<file path="src/rtl/fixed_point_pkg.sv">
// Shared fixed-point constants and divider state encoding.
// Defaults describe the Q7.8 format used at DATA_WIDTH = 16.
package fixed_point_pkg;

    localparam int unsigned DEF_DATA_WIDTH = 16;
    localparam int unsigned FRAC_BITS      = DEF_DATA_WIDTH / 2;
    localparam logic [DEF_DATA_WIDTH-1:0] Q_MAX = 16'h7FFF;
    localparam logic [DEF_DATA_WIDTH-1:0] Q_MIN = 16'h8000;

    typedef enum logic [1:0] {
        IDLE = 2'd0,
        CALC = 2'd1,
        DONE = 2'd2
    } div_state_t;

endpackage

</file>
<file path="src/rtl/fxp_saturate.sv">
// Signed saturation of an unsigned magnitude plus sign into a WIDTH-bit two's complement value.
// Shared between the divider and multiplier result paths.
module fxp_saturate #(
    parameter int unsigned WIDTH = 16,
    parameter int unsigned MAG_W = 24
) (
    input  logic [MAG_W-1:0] mag,
    input  logic             sign,
    output logic [WIDTH-1:0] res_c,
    output logic             ovf_c
);

    localparam logic [MAG_W-1:0] POS_LIM = MAG_W'((64'd1 << (WIDTH - 1)) - 64'd1);
    localparam logic [MAG_W-1:0] NEG_LIM = MAG_W'(64'd1 << (WIDTH - 1));
    localparam logic [WIDTH-1:0] OUT_MAX = {1'b0, {(WIDTH-1){1'b1}}};
    localparam logic [WIDTH-1:0] OUT_MIN = {1'b1, {(WIDTH-1){1'b0}}};

    logic [WIDTH-1:0] low;

    // Negative side may reach one step further than the positive side.
    always_comb begin
        low   = mag[WIDTH-1:0];
        ovf_c = 1'b0;
        res_c = low;
        if (sign) begin
            if (mag > NEG_LIM) begin
                res_c = OUT_MIN;
                ovf_c = 1'b1;
            end else begin
                res_c = -low;
            end
        end else if (mag > POS_LIM) begin
            res_c = OUT_MAX;
            ovf_c = 1'b1;
        end
    end

endmodule

</file>
<file path="src/rtl/div_fixed_point.sv">
// Signed fixed-point divider, restoring algorithm, one quotient bit per cycle.
// Define DIV_FIXED_POINT_ROUND_EN for round-half-away-from-zero; default truncates.
module div_fixed_point
    import fixed_point_pkg::*;
#(
    parameter int unsigned DATA_WIDTH = DEF_DATA_WIDTH
) (
    input  logic                  clk,
    input  logic                  rst_n,
    input  logic                  start,
    input  logic [DATA_WIDTH-1:0] A,
    input  logic [DATA_WIDTH-1:0] B,
    output logic                  busy,
    output logic                  done,
    output logic [DATA_WIDTH-1:0] Out,
    output logic                  C,
    output logic                  N,
    output logic                  V,
    output logic                  Z
);

    localparam int unsigned FRAC  = DATA_WIDTH / 2;
    localparam int unsigned DIV_W = DATA_WIDTH + FRAC;
    localparam int unsigned CNT_W = $clog2(DIV_W);
    localparam logic [DATA_WIDTH-1:0] OUT_MAX = {1'b0, {(DATA_WIDTH-1){1'b1}}};
    localparam logic [DATA_WIDTH-1:0] OUT_MIN = {1'b1, {(DATA_WIDTH-1){1'b0}}};

    div_state_t            state;
    logic [CNT_W-1:0]      count;
    logic                  sign;
    logic                  a_neg;
    logic                  div0;
    logic [DATA_WIDTH-1:0] b_mag;
    logic [DIV_W-1:0]      dividend;
    logic [DATA_WIDTH:0]   rem;
    logic [DIV_W-1:0]      quo;

    logic                  accept;
    logic [DATA_WIDTH-1:0] a_mag;
    logic [DATA_WIDTH:0]   trial;
    logic                  ge;
    logic [DATA_WIDTH:0]   rem_next;
    logic [DIV_W-1:0]      mag;
    logic [DATA_WIDTH-1:0] sat_res;
    logic                  sat_ovf;
    logic [DATA_WIDTH-1:0] result;
    logic                  result_v;

    // One restoring step plus final magnitude/result selection.
    always_comb begin
        accept   = (state == IDLE) && start && !busy;
        a_mag    = A[DATA_WIDTH-1] ? -A : A;
        trial    = (DATA_WIDTH+1)'({rem, dividend[DIV_W-1]});
        ge       = trial >= {1'b0, b_mag};
        rem_next = ge ? trial - {1'b0, b_mag} : trial;
`ifdef DIV_FIXED_POINT_ROUND_EN
        mag      = quo + DIV_W'({rem, 1'b0} >= (DATA_WIDTH+2)'(b_mag));
`else
        mag      = quo;
`endif
        result   = div0 ? (a_neg ? OUT_MIN : OUT_MAX) : sat_res;
        result_v = div0 | sat_ovf;
    end

    fxp_saturate #(
        .WIDTH (DATA_WIDTH),
        .MAG_W (DIV_W)
    ) u_sat (
        .mag   (mag),
        .sign  (sign),
        .res_c (sat_res),
        .ovf_c (sat_ovf)
    );

    always_ff @(posedge clk or negedge rst_n) begin
        if (!rst_n) begin
            state    <= IDLE;
            count    <= '0;
            sign     <= 1'b0;
            a_neg    <= 1'b0;
            div0     <= 1'b0;
            b_mag    <= '0;
            dividend <= '0;
            rem      <= '0;
            quo      <= '0;
            busy     <= 1'b0;
            done     <= 1'b0;
            Out      <= '0;
            N        <= 1'b0;
            V        <= 1'b0;
            Z        <= 1'b1;
        end else begin
            done <= 1'b0;
            case (state)
                IDLE: begin
                    busy <= accept;
                    if (accept) begin
                        sign     <= A[DATA_WIDTH-1] ^ B[DATA_WIDTH-1];
                        a_neg    <= A[DATA_WIDTH-1];
                        div0     <= (B == '0);
                        b_mag    <= B[DATA_WIDTH-1] ? -B : B;
                        dividend <= {a_mag, FRAC'(0)};
                        rem      <= '0;
                        quo      <= '0;
                        count    <= '0;
                        state    <= (B == '0) ? DONE : CALC;
                    end
                end
                CALC: begin
                    busy     <= 1'b1;
                    rem      <= rem_next;
                    quo      <= {quo[DIV_W-2:0], ge};
                    dividend <= dividend << 1;
                    count    <= count + CNT_W'(1);
                    if (count == CNT_W'(DIV_W - 1)) begin
                        state <= DONE;
                    end
                end
                DONE: begin
                    // busy stays high through the done pulse cycle
                    busy  <= 1'b1;
                    done  <= 1'b1;
                    Out   <= result;
                    N     <= result[DATA_WIDTH-1];
                    V     <= result_v;
                    Z     <= (result == '0);
                    state <= IDLE;
                end
                default: begin
                    busy  <= 1'b0;
                    state <= IDLE;
                end
            endcase
        end
    end

    assign C = 1'b0;

endmodule

</file>
<file path="config.mk">
export PLATFORM = ihp-sg13g2
export DESIGN_NAME = div_fixed_point
export DESIGN_NICKNAME = d
export VERILOG_FILES = /design/src/rtl/fixed_point_pkg.sv /design/src/rtl/fxp_saturate.sv /design/src/rtl/div_fixed_point.sv
export SDC_FILE = /design/constraint.sdc
export NUM_CORES = 1
export LEC_CHECK = 0
export BUFFER_PORTS_ARGS = -buffer_cell sg13g2_buf_2
export CAP_MARGIN = 20
export CORE_AREA = 18 18 164 167
export CTS_CLUSTER_SIZE = 8
export DETAILED_ROUTE_END_ITERATION = 6
export DIE_AREA = 0 0 182 185
export GPL_TIMING_DRIVEN = 0
export HOLD_SLACK_MARGIN = 0.06
export PLACE_DENSITY = 0.77
export SLEW_MARGIN = 15
export SYNTH_ARGS = -nofsm -noshare
export SYNTH_HDL_FRONTEND = slang
export SYNTH_SLANG_ARGS = --single-unit
</file>
<file path="constraint.sdc">
create_clock -name clk -period 1.7 [get_ports clk]
set_input_delay 0.51 -clock clk [delete_from_list [all_inputs] [get_ports clk]]
set_output_delay 0.51 -clock clk [all_outputs]
set_load 0.005 [all_outputs]
</file>
<file path="ihp-sg13g2_excerpts/config.mk">
# Some lines of ihp-sg13g2/config.mk
# A value set with ?= is a default, which the design's own settings replace.
export DONT_USE_CELLS += \
sg13g2_lgcp_1 \
sg13g2_sighold \
sg13g2_slgcp_1 \
sg13g2_dfrbp_2
export MIN_ROUTING_LAYER    ?= Metal2
export MAX_ROUTING_LAYER    ?= Metal5
</file>
<file path="ihp-sg13g2_excerpts/tech.lef">
# Some lines of ihp-sg13g2/lef/sg13g2_tech.lef
LAYER Metal2
  TYPE ROUTING ;
  DIRECTION VERTICAL ;
  PITCH 0.48 ;
  WIDTH 0.20 ;
END Metal2
LAYER Metal3
  TYPE ROUTING ;
  DIRECTION HORIZONTAL ;
  PITCH 0.42 ;
  WIDTH 0.20 ;
END Metal3
LAYER Metal4
  TYPE ROUTING ;
  DIRECTION VERTICAL ;
  PITCH 0.48 ;
  WIDTH 0.20 ;
END Metal4
LAYER Metal5
  TYPE ROUTING ;
  DIRECTION HORIZONTAL ;
  PITCH 0.42 ;
  WIDTH 0.20 ;
END Metal5
# Some lines of ihp-sg13g2/lef/sg13g2_stdcell.lef
SITE CoreSite
  CLASS CORE ;
  SIZE 0.48 BY 3.78 ;
END CoreSite
</file>
<file path="ihp-sg13g2_excerpts/setRC.tcl">
# Some lines of ihp-sg13g2/setRC.tcl
# kohm/um and pF/um, for estimates until the routed wires are extracted.
set_layer_rc -layer Metal2 -resistance 2.53519E-03 -capacitance 1.69121E-04
set_layer_rc -layer Metal3 -resistance 1.54329E-03 -capacitance 1.82832E-04
set_layer_rc -layer Metal4 -resistance 6.31424E-04 -capacitance 1.66454E-04
set_layer_rc -layer Metal5 -resistance 6.84051E-04 -capacitance 8.57431E-05
set_wire_rc -signal -resistance 2.07259E-03 -capacitance 1.73072E-04
set_wire_rc -clock -resistance 2.48603E-03 -capacitance 1.44812E-04
</file>
<file path="ihp-sg13g2_excerpts/cells.lib">
/* Parts of the Liberty data used for synthesis and timing (excerpt, values as in the source). It
   holds, for a selection of cell families, the type with the most instances after synthesis. Some
   cells of the worst setup path after synthesis are included. Some of that path's arcs have their
   delay table, with only the index points near the path's slews and loads. Where several tables fit
   an arc's edges, the slowest sets its delay; tables that set no delay on this path are left out.
   Other cells, attributes and tables are omitted. */
/* ihp-sg13g2/lib/sg13g2_stdcell_typ_1p20V_25C.lib */
library (sg13g2_stdcell_typ_1p20V_25C) {
  delay_model : table_lookup;
  capacitive_load_unit (1,pf);
  leakage_power_unit : "1pW";
  time_unit : "1ns";
  voltage_unit : "1V";
  input_threshold_pct_fall : 50;
  input_threshold_pct_rise : 50;
  nom_temperature : 25;
  nom_voltage : 1.2;
  output_threshold_pct_fall : 50;
  output_threshold_pct_rise : 50;
  slew_lower_threshold_pct_fall : 20;
  slew_lower_threshold_pct_rise : 20;
  slew_upper_threshold_pct_fall : 80;
  slew_upper_threshold_pct_rise : 80;
  operating_conditions (sg13g2_stdcell_typ_1p20V_25C) {
    process : 1;
    temperature : 25;
    voltage : 1.2;
  }
  lu_table_template (TIMING_DELAY_7x7ds1) {
    variable_1 : input_net_transition;
    variable_2 : total_output_net_capacitance;
  }
  cell (sg13g2_buf_1) {
    area : 7.2576;
    cell_leakage_power : 110.317;
    pin (X) {
      direction : "output";
      function : "A";
    }
    pin (A) {
      direction : "input";
      capacitance : 0.00226339;
    }
  }
  cell (sg13g2_dfrbpq_1) {
    area : 48.9888;
    cell_leakage_power : 510.516;
    pin (Q) {
      direction : "output";
      function : "IQ";
    }
    pin (CLK) {
      direction : "input";
      capacitance : 0.00276968;
    }
    pin (D) {
      direction : "input";
      capacitance : 0.00141962;
    }
    pin (RESET_B) {
      direction : "input";
      capacitance : 0.00508666;
    }
    ff (IQ,IQN) {
      clear : "RESET_B'";
      clocked_on : "CLK";
      next_state : "D";
    }
  }
  cell (sg13g2_nand2_1) {
    area : 7.2576;
    pin (Y) {
      direction : "output";
      function : "!(A*B)";
      timing () {
        related_pin : "B";
        timing_sense : negative_unate;
        timing_type : combinational;
        cell_fall (TIMING_DELAY_7x7ds1) {
          index_1 ("0.0966, 0.174");
          index_2 ("0.001, 0.0234");
          values ( \
            "0.0596944, 0.16506", \
            "0.0739712, 0.196359" \
          );
        }
      }
    }
    pin (A) {
      direction : "input";
      capacitance : 0.00288593;
    }
    pin (B) {
      direction : "input";
      capacitance : 0.00297812;
    }
  }
  cell (sg13g2_nand3_1) {
    area : 9.072;
    cell_leakage_power : 87.1848;
    pin (Y) {
      direction : "output";
      function : "!(A*B*C)";
    }
    pin (A) {
      direction : "input";
      capacitance : 0.00287977;
    }
    pin (B) {
      direction : "input";
      capacitance : 0.00300949;
    }
    pin (C) {
      direction : "input";
      capacitance : 0.00297917;
    }
  }
  cell (sg13g2_nor3_1) {
    area : 9.072;
    pin (Y) {
      direction : "output";
      function : "!(A+B+C)";
      timing () {
        related_pin : "C";
        timing_sense : negative_unate;
        timing_type : combinational;
        cell_rise (TIMING_DELAY_7x7ds1) {
          index_1 ("0.0186, 0.0966");
          index_2 ("0.001, 0.0234, 0.039");
          values ( \
            "0.05497, 0.255903, 0.392517", \
            "0.079928, 0.28532, 0.42247" \
          );
        }
      }
    }
    pin (A) {
      direction : "input";
      capacitance : 0.00301098;
    }
    pin (B) {
      direction : "input";
      capacitance : 0.00302226;
    }
    pin (C) {
      direction : "input";
      capacitance : 0.00289876;
    }
  }
  cell (sg13g2_o21ai_1) {
    area : 9.072;
    cell_leakage_power : 126.64;
    pin (Y) {
      direction : "output";
      function : "!((A1+A2)*B1)";
      timing () {
        related_pin : "B1";
        timing_sense : negative_unate;
        timing_type : combinational;
        when : "(!A1 * A2)";
        cell_rise (TIMING_DELAY_7x7ds1) {
          index_1 ("0.0186, 0.0966");
          index_2 ("0.001, 0.0234");
          values ( \
            "0.0262113, 0.103863", \
            "0.049992, 0.147256" \
          );
        }
      }
    }
    pin (A1) {
      direction : "input";
      capacitance : 0.00337155;
    }
    pin (A2) {
      direction : "input";
      capacitance : 0.0033406;
    }
    pin (B1) {
      direction : "input";
      capacitance : 0.00320963;
    }
  }
  cell (sg13g2_or4_1) {
    area : 14.5152;
    pin (X) {
      direction : "output";
      function : "(A+B+C+D)";
      timing () {
        related_pin : "D";
        timing_sense : positive_unate;
        timing_type : combinational;
        cell_fall (TIMING_DELAY_7x7ds1) {
          index_1 ("0.0186, 0.0966, 0.174");
          index_2 ("0.001, 0.0234");
          values ( \
            "0.140717, 0.227439", \
            "0.166576, 0.253652", \
            "0.190548, 0.278023" \
          );
        }
      }
    }
    pin (A) {
      direction : "input";
      capacitance : 0.00258785;
    }
    pin (B) {
      direction : "input";
      capacitance : 0.00249715;
    }
    pin (C) {
      direction : "input";
      capacitance : 0.00246439;
    }
    pin (D) {
      direction : "input";
      capacitance : 0.00238229;
    }
  }
}
</file>
; Word level (Yosys, flattened, before mapping)
; Index checks and enable logic that the tools add are counted.
[word_totals]
ff_bits = 111
latch_bits = 0
ram_bits = 0
romBits = 0
inputBits = 35
out_inout_bits = 22
word_cells = 66
n_memories = 0
[classes]
addsub = 5
multipliers = 0
div = 0
magnitude_cmp = 3
eq_ne = 5
shift = 0
muxes = 25
n_bitwise = 2
reduce_logical = 11
[ops]
columns = cell, n
row1 = two-way mux 16 bit, 9
row2 = one-hot mux 24 bit (2 select lines), 2
row3 = two-way mux 24 bit, 2
row4 = negation 16 bit, 3
row5 = zero test 16 bit, 2
row6 = one-hot mux 16 bit (2 select lines), 1
row7 = > comparator 24 x 15 -> 1 bit (second input constant), 1
row8 = > comparator 24 x 16 -> 1 bit (second input constant), 1
row9 = >= comparator 17 x 16 -> 1 bit, 1
row10 = subtractor 16 bit, 1
row11 = one-hot mux 5 bit (2 select lines), 1
row12 = two-way mux 2 bit, 3
row13 = AND reduction 2 bit, 3
row14 = adder 5 x 1 -> 5 bit (second input constant), 1
row15 = equality test 5 bit (second input constant), 1
row16 = two-way mux 5 bit, 1
row17 = two-way mux 1 bit, 4
row18 = inequality test 2 bit (second input constant), 2
row19 = one-hot mux 2 bit (2 select lines), 1
row20 = equality test 2 x 1 -> 1 bit (second input constant), 1
row21 = equality test 2 bit (second input constant), 1
row22 = logical AND 1 bit, 2
row23 = zero test 2 bit, 1
row24 = one-hot mux 1 bit (2 select lines), 1
row25 = other kinds (5), 5

; Depth between registers and ports, before layout
[depth]
depth_word = 5
mapped_depth = 13
ltp_nobuf = 10

; Modules after synthesis
; A second synthesis with hierarchy kept.
[hier_totals]
cells_unflattened = 852
area_unflattened_um2 = 12137.7
[modules_own_cells]
columns = mod, n_inst, cells_per_inst, area_each_um2, seq_area_each_um2
row1 = div_fixed_point, 1, 749, 11103.5, 4996.9
row2 = fxp_saturate, 1, 103, 1034.2, 0.0

; Least setup slack after synthesis
; OpenSTA, ideal clock, no wires.
[synth_path]
path_type = input port to flip-flop
start = input B[1]
end = register div0
setup_ns = 0.130
arrival_ns = 1.709
required_ns = 1.570
slack_ns = -0.139
stages = 10
path_buffers = 0
path_cell_list = nor4_1 -> nand2b_1 -> or4_1 -> nor3_1 -> nand2b_1 -> nor3_1 -> nand2b_1 -> nor3_1 -> nand2_1 -> o21ai_1
[synth_between]
elab_chain_len = 1
[synth_lines]
columns = element, line_no
row1 = "start, declared", div_fixed_point.sv:12  ; input logic [DATA_WIDTH-1:0] B,
row2 = zero test 16 bit, div_fixed_point.sv:100  ; div0 <= (B == '0);
row3 = "end signal, assigned", div_fixed_point.sv:100
row4 = "end, declared", div_fixed_point.sv:32  ; logic div0;
; Every way passes these cells.
; A chain may end at the register's enable or synchronous reset.

; Final worst setup path
[layout_path]
start = register quo[3] (netlist: mag[3])
end = register Out[11]
[layout_between]
elab_chain_len = 4
word_cells_on_any_way = 7
classes_between = add/sub: 1 / order compare: 2 / mux: 4
[layout_lines]
columns = element, line_no
row1 = "start, declared", div_fixed_point.sv:36  ; logic [DIV_W-1:0] quo;
row2 = "start signal, assigned", div_fixed_point.sv:112  ; quo <= {quo[DIV_W-2:0], ge};
row3 = "> comparator 24 x 15 -> 1 bit, or another cell as far along", fxp_saturate.sv:32  ; end else if (mag > POS_LIM) begin
row4 = "two-way mux 16 bit, on equally long branches", "fxp_saturate.sv:32, fxp_saturate.sv:26"
row5 = two-way mux 16 bit (*), fxp_saturate.sv:25  ; if (sign) begin
row6 = two-way mux 16 bit (*), div_fixed_point.sv:61  ; result = div0 ? (a_neg ? OUT_MIN : OUT_MAX) : sat_res;
row7 = "end signal, assigned", div_fixed_point.sv:123  ; Out <= result;
row8 = "end, declared", div_fixed_point.sv:15  ; output logic [DATA_WIDTH-1:0] Out,
; Every way passes the cells marked *; elsewhere a longest branch is shown, timed or not.

; The excerpt's cells in the synthesized netlist
[synth_cells_by_type]
columns = lib_cell, n, total_area_um2
row1 = dfrbpq_1, 102, 4996.9
row2 = o21ai_1, 97, 880.0
row3 = nand3_1, 59, 535.2
row4 = nand2_1, 53, 384.7
row5 = buf_1, 51, 370.1
row6 = nor3_1, 23, 208.7
row7 = or4_1, 16, 232.2
row8 = other types (24), 351, 3622.6
row9 = all cells, 752, 11230.3

; Cell delays on the worst setup path before layout
; OpenSTA, ideal clock, no wires.
[synth_path_start]
path_type = input port to flip-flop
port_arrival_ns = 0.5100
[synth_arcs]
columns = lib_cell, pins, edges, input_transition_ns, load_pF, cell_delay_ns, out_arrival_ns
row1 = nor4_1, A->Y, fall->rise, 0.0000, 0.0061, 0.1710, 0.6810
row2 = nand2b_1, B->Y, rise->fall, 0.1634, 0.0108, 0.1265, 0.8075
row3 = or4_1, D->X, fall->fall, 0.0898, 0.0088, 0.1948, 1.0023
row4 = nor3_1, C->Y, fall->rise, 0.0607, 0.0061, 0.1151, 1.1174
row5 = nand2b_1, B->Y, rise->fall, 0.1206, 0.0088, 0.1047, 1.2221
row6 = nor3_1, C->Y, fall->rise, 0.0740, 0.0061, 0.1195, 1.3417
row7 = nand2b_1, B->Y, rise->fall, 0.1222, 0.0085, 0.1036, 1.4453
row8 = nor3_1, C->Y, fall->rise, 0.0726, 0.0066, 0.1235, 1.5688
row9 = nand2_1, B->Y, rise->fall, 0.1277, 0.0062, 0.0917, 1.6604
row10 = o21ai_1, B1->Y, fall->rise, 0.0849, 0.0014, 0.0482, 1.7086
[synth_capture]
arrival_ns = 1.7086
required_ns = 1.5698
slack_ns = -0.1388

==> impl_results.md <==
- # diodes: 0
- Max Clock Skew: 4.670 ps
- Prevailing post-synth register cell: dfrbpq_1
- Final #Nets: 1006
- Synthesized net count: 787
- Max frequency: 492.4 MHz
- Crit path launch type: flop
- Largest net degree at the start of global routing: 17
- Post-Syn Instances: 752
- Crit-path cells: nor4_2, nand4_1, buf_2, or4_1, a21o_1, buf_8, buf_16, buf_1, buf_8, o21ai_1, a221oi_1, nor2_2, buf_1, mux2_1
- Crit path capture type: flop
- Root Driver: buf_8
- Lkg Pwr: 0.5656 uW
- Delay-heaviest family, CP: simple AND/OR/NAND/NOR gates
- Inst Count DP: 865
- GRT overflow: 0
- Share of cells above drive strength 1: 16.34%
- Hold WC Path Type: flop to flop
- FF-to-FF End: Out[11]$_DFFE_PN0P_
- Post-layout instance area: 14280 um2
- Yosys cell types: 31
- Min Tclk post-route: 2031 ps
- Mapped cell area: 11230 um2
- Slew margin rel.: 80.84%
- Req. time, crit path: 1880 ps
- R2R depth: 14
- Detail Route Metal3 WL: 10.94 mm
- Metal4 WL: 2.749 mm
- Worst reg2reg path startpoint: mag[3]$_DFFE_PN0P_
- DR vias: 6618
- Slew Limit Fails: 0
- Core area: 21440 um2
- Fill cell count: 966
- Final ANT Viol Nets: 0
- Final setup vio count: 31
- Die area: 33670 um2
- Failing checks: max-fanout violations, negative setup slack
- CP bufs+invs: 6
- Syn. warnings: 1
- CP Capture Point: Out[11]$_DFFE_PN0P_
- Clock slew seen by the registers of the worst setup and hold paths: 30 ps
- VDD IR-drop max: 18320 uV
- Crit path launch: mag[3]$_DFFE_PN0P_
- Period utilization: 119.5%
- Htree depth: 4
- Initial antenna violation count: 0
- Overall routed net length: 27.29 mm
- CP Max Fanout: 3
- Stages on worst setup path: 14
- Initial drt markers: 593
- CTS tree: done
- Placement Cell Area: 12220 um2
- Metal2 Routed Length: 13.52 mm
- IO Port Bufs: 54
- Non-Filler Instances: 979
- Crit path DAT: 2210 ps
- Vias/cell: 6.760
- RSZ-0062 raised after global routing: true
- DRC violations left: 0
- Clock Sinks: 102
- Yosys reg bits: 102
- Pwr/cell area: 979.5 nW/um2
- Worst slew pin tran: 480.3 ps
- 1st-pass router iterations: 7
- Tot GR Track Use: 10.80%
- Sequential-to-total area share from yosys stat: 44.49%
- First-pass GRT wire length: 42.36 mm
- Most frequent cells in the layout: buf_1, o21ai_1, dfrbpq_1, buf_2, nand3_1
- Post-DP HPWL: 19.05 mm
- Commonest non-fill, non-tap cell in the layout: buf_1
- Drt wl/cell: 27.88 um
- Via count of the first global-routing pass: 6305
- CP max stage cell: nor4_2
- Status: finished with violations
- Kind of critical path: flop to flop
- Max clock buf depth: 2
- Top Ports: 57
- PnR worst setup slack: -330.8 ps
- Later-pin clock latency in the skew report: 300 ps
- Max-fanout violation count: 1
- R2r setup slk: -330 ps
- Tap Count: 0
- Avg Cell Area, Syn: 14.94 um2
- Highest cell delay on the worst timing path: 200 ps
- P&R area growth vs syn: 27.14%
- Chip Height: 185 um
- Die Width: 182 um
- Gpl congestion: 0.5283
- Max Cap Viol: 0
- Initial Utilization: 52.38%
- FP Rows: 39
- Hold Vio Cnt, Final: 0
- Num CTS Buffers: 17
synth_stat cells (16+ instances only):
library cell | count | area [um2]
a21oi_1 | 29 | 263.1
a221oi_1 | 18 | 261.3
a22oi_1 | 21 | 227.8
buf_1 | 51 | 370.1
dfrbpq_1 | 102 | 4997
inv_1 | 45 | 244.9
nand2_1 | 53 | 384.7
nand2b_1 | 30 | 272.2
nand3_1 | 59 | 535.2
nand4_1 | 17 | 185.1
nor2_1 | 43 | 312.1
nor2b_1 | 31 | 281.2
nor3_1 | 23 | 208.7
o21ai_1 | 97 | 880.0
or4_1 | 16 | 232.2
xnor2_1 | 20 | 290.3
xor2_1 | 22 | 319.3
power breakdown:
group	internal, uW	switching (uW)	total (uW)
Sequential	4720	564	5280
Clock	1430	727	2150
Combinational	3170	3380	6550
Total	9320	4670	14000
cell type report:
cell class,instances,area [um2],share of cell area (%)
multi-input cells,543,5717,40.04
clock buffers,17,749.3,5.248
repair buffers,209,1952,13.67
tie cells,1,7.258,0.05083
flip-flops and latches,102,5028,35.21
plain buffers,52,526.2,3.685
inverters,45,244.9,1.715
clock inverters,10,54.43,0.3812
timing repair:
| action | 4_1_cts | 5_1_grt |
|---|---|---|
| setup buffers | 63 | 53 |
| gates resized for setup | 67 | 36 |
| endpoints found under the setup margin | 34 | 51 |
| hold buffers | 0 | 0 |
| pin swaps | 53 | 51 |
metrics by stage:
stage / hold WS [ps] / power [uW] / util [%] / worst slack [ps] / setup TNS, ps
floorplan: 261.4 / 8507 / - / -38.05 / -106.2
global placement: 278.7 / 9565 / 55.00 / -334.3 / -34100
detailed placement: 278.5 / 10040 / 56.99 / -578.0 / -17090
CTS: 286.1 / 13410 / 64.53 / -134.4 / -1957
global route: 301.0 / 14700 / 66.60 / -443.9 / -8500
finish: 287.7 / 13990 / 66.60 / -330.8 / -5150
metal layers:
metal | vias up | share of wire, % | global-route usage [%]
Metal1 | 3159 | - | -
Metal2 | 3032 | 50 | 28.94
Metal3 | 419 | 40 | 14.94
Metal5 | - | 0.32 | 0.05180
Metal4 | 8 | 10 | 1.299
worst min-delay path, cell delays in order (launching register included):
cell and delay [ps]:
dfrbpq_1 180, nand2_1 30, o21ai_1 40
cell families (layout without fill, tap and decap cells):
logic type / Yosys count / in the layout / synth area share, %
other cells: 1 / 1 / 0.06462
xor+xnor: 42 / 42 / 5.428
compound gates: 175 / 175 / 15.66
buf+inv: 106 / 333 / 6.737
flops: 102 / 102 / 44.49
mux: 12 / 12 / 1.939
simple gates: 314 / 314 / 25.67
flip-flops by register name, summed over array words and instances (netlist names):
name and cells:
mag 24, div0 1, dividend 16, Out 16
V 1, a_neg 1, Z 1, b_mag 16
done 1, sign 1, count 5, rem 16
state 2, busy 1
worst min path at each step:
stage                        start                  end  slack (ps)  cells past startpoint
3_3_place_gp   Out[14]$_DFFE_PN0P_  Out[14]$_DFFE_PN0P_         280                      2
2_1_floorplan    a_neg$_DFFE_PN0P_    a_neg$_DFFE_PN0P_         260                      2
5_1_grt        Out[14]$_DFFE_PN0P_  Out[14]$_DFFE_PN0P_         300                      2
6_report       Out[14]$_DFFE_PN0P_  Out[14]$_DFFE_PN0P_         290                      2
4_1_cts         Out[0]$_DFFE_PN0P_   Out[0]$_DFFE_PN0P_         290                      2
3_5_place_dp    Out[0]$_DFFE_PN0P_   Out[0]$_DFFE_PN0P_         280                      2
No activity file was read; power rests on OpenSTA's default activity.
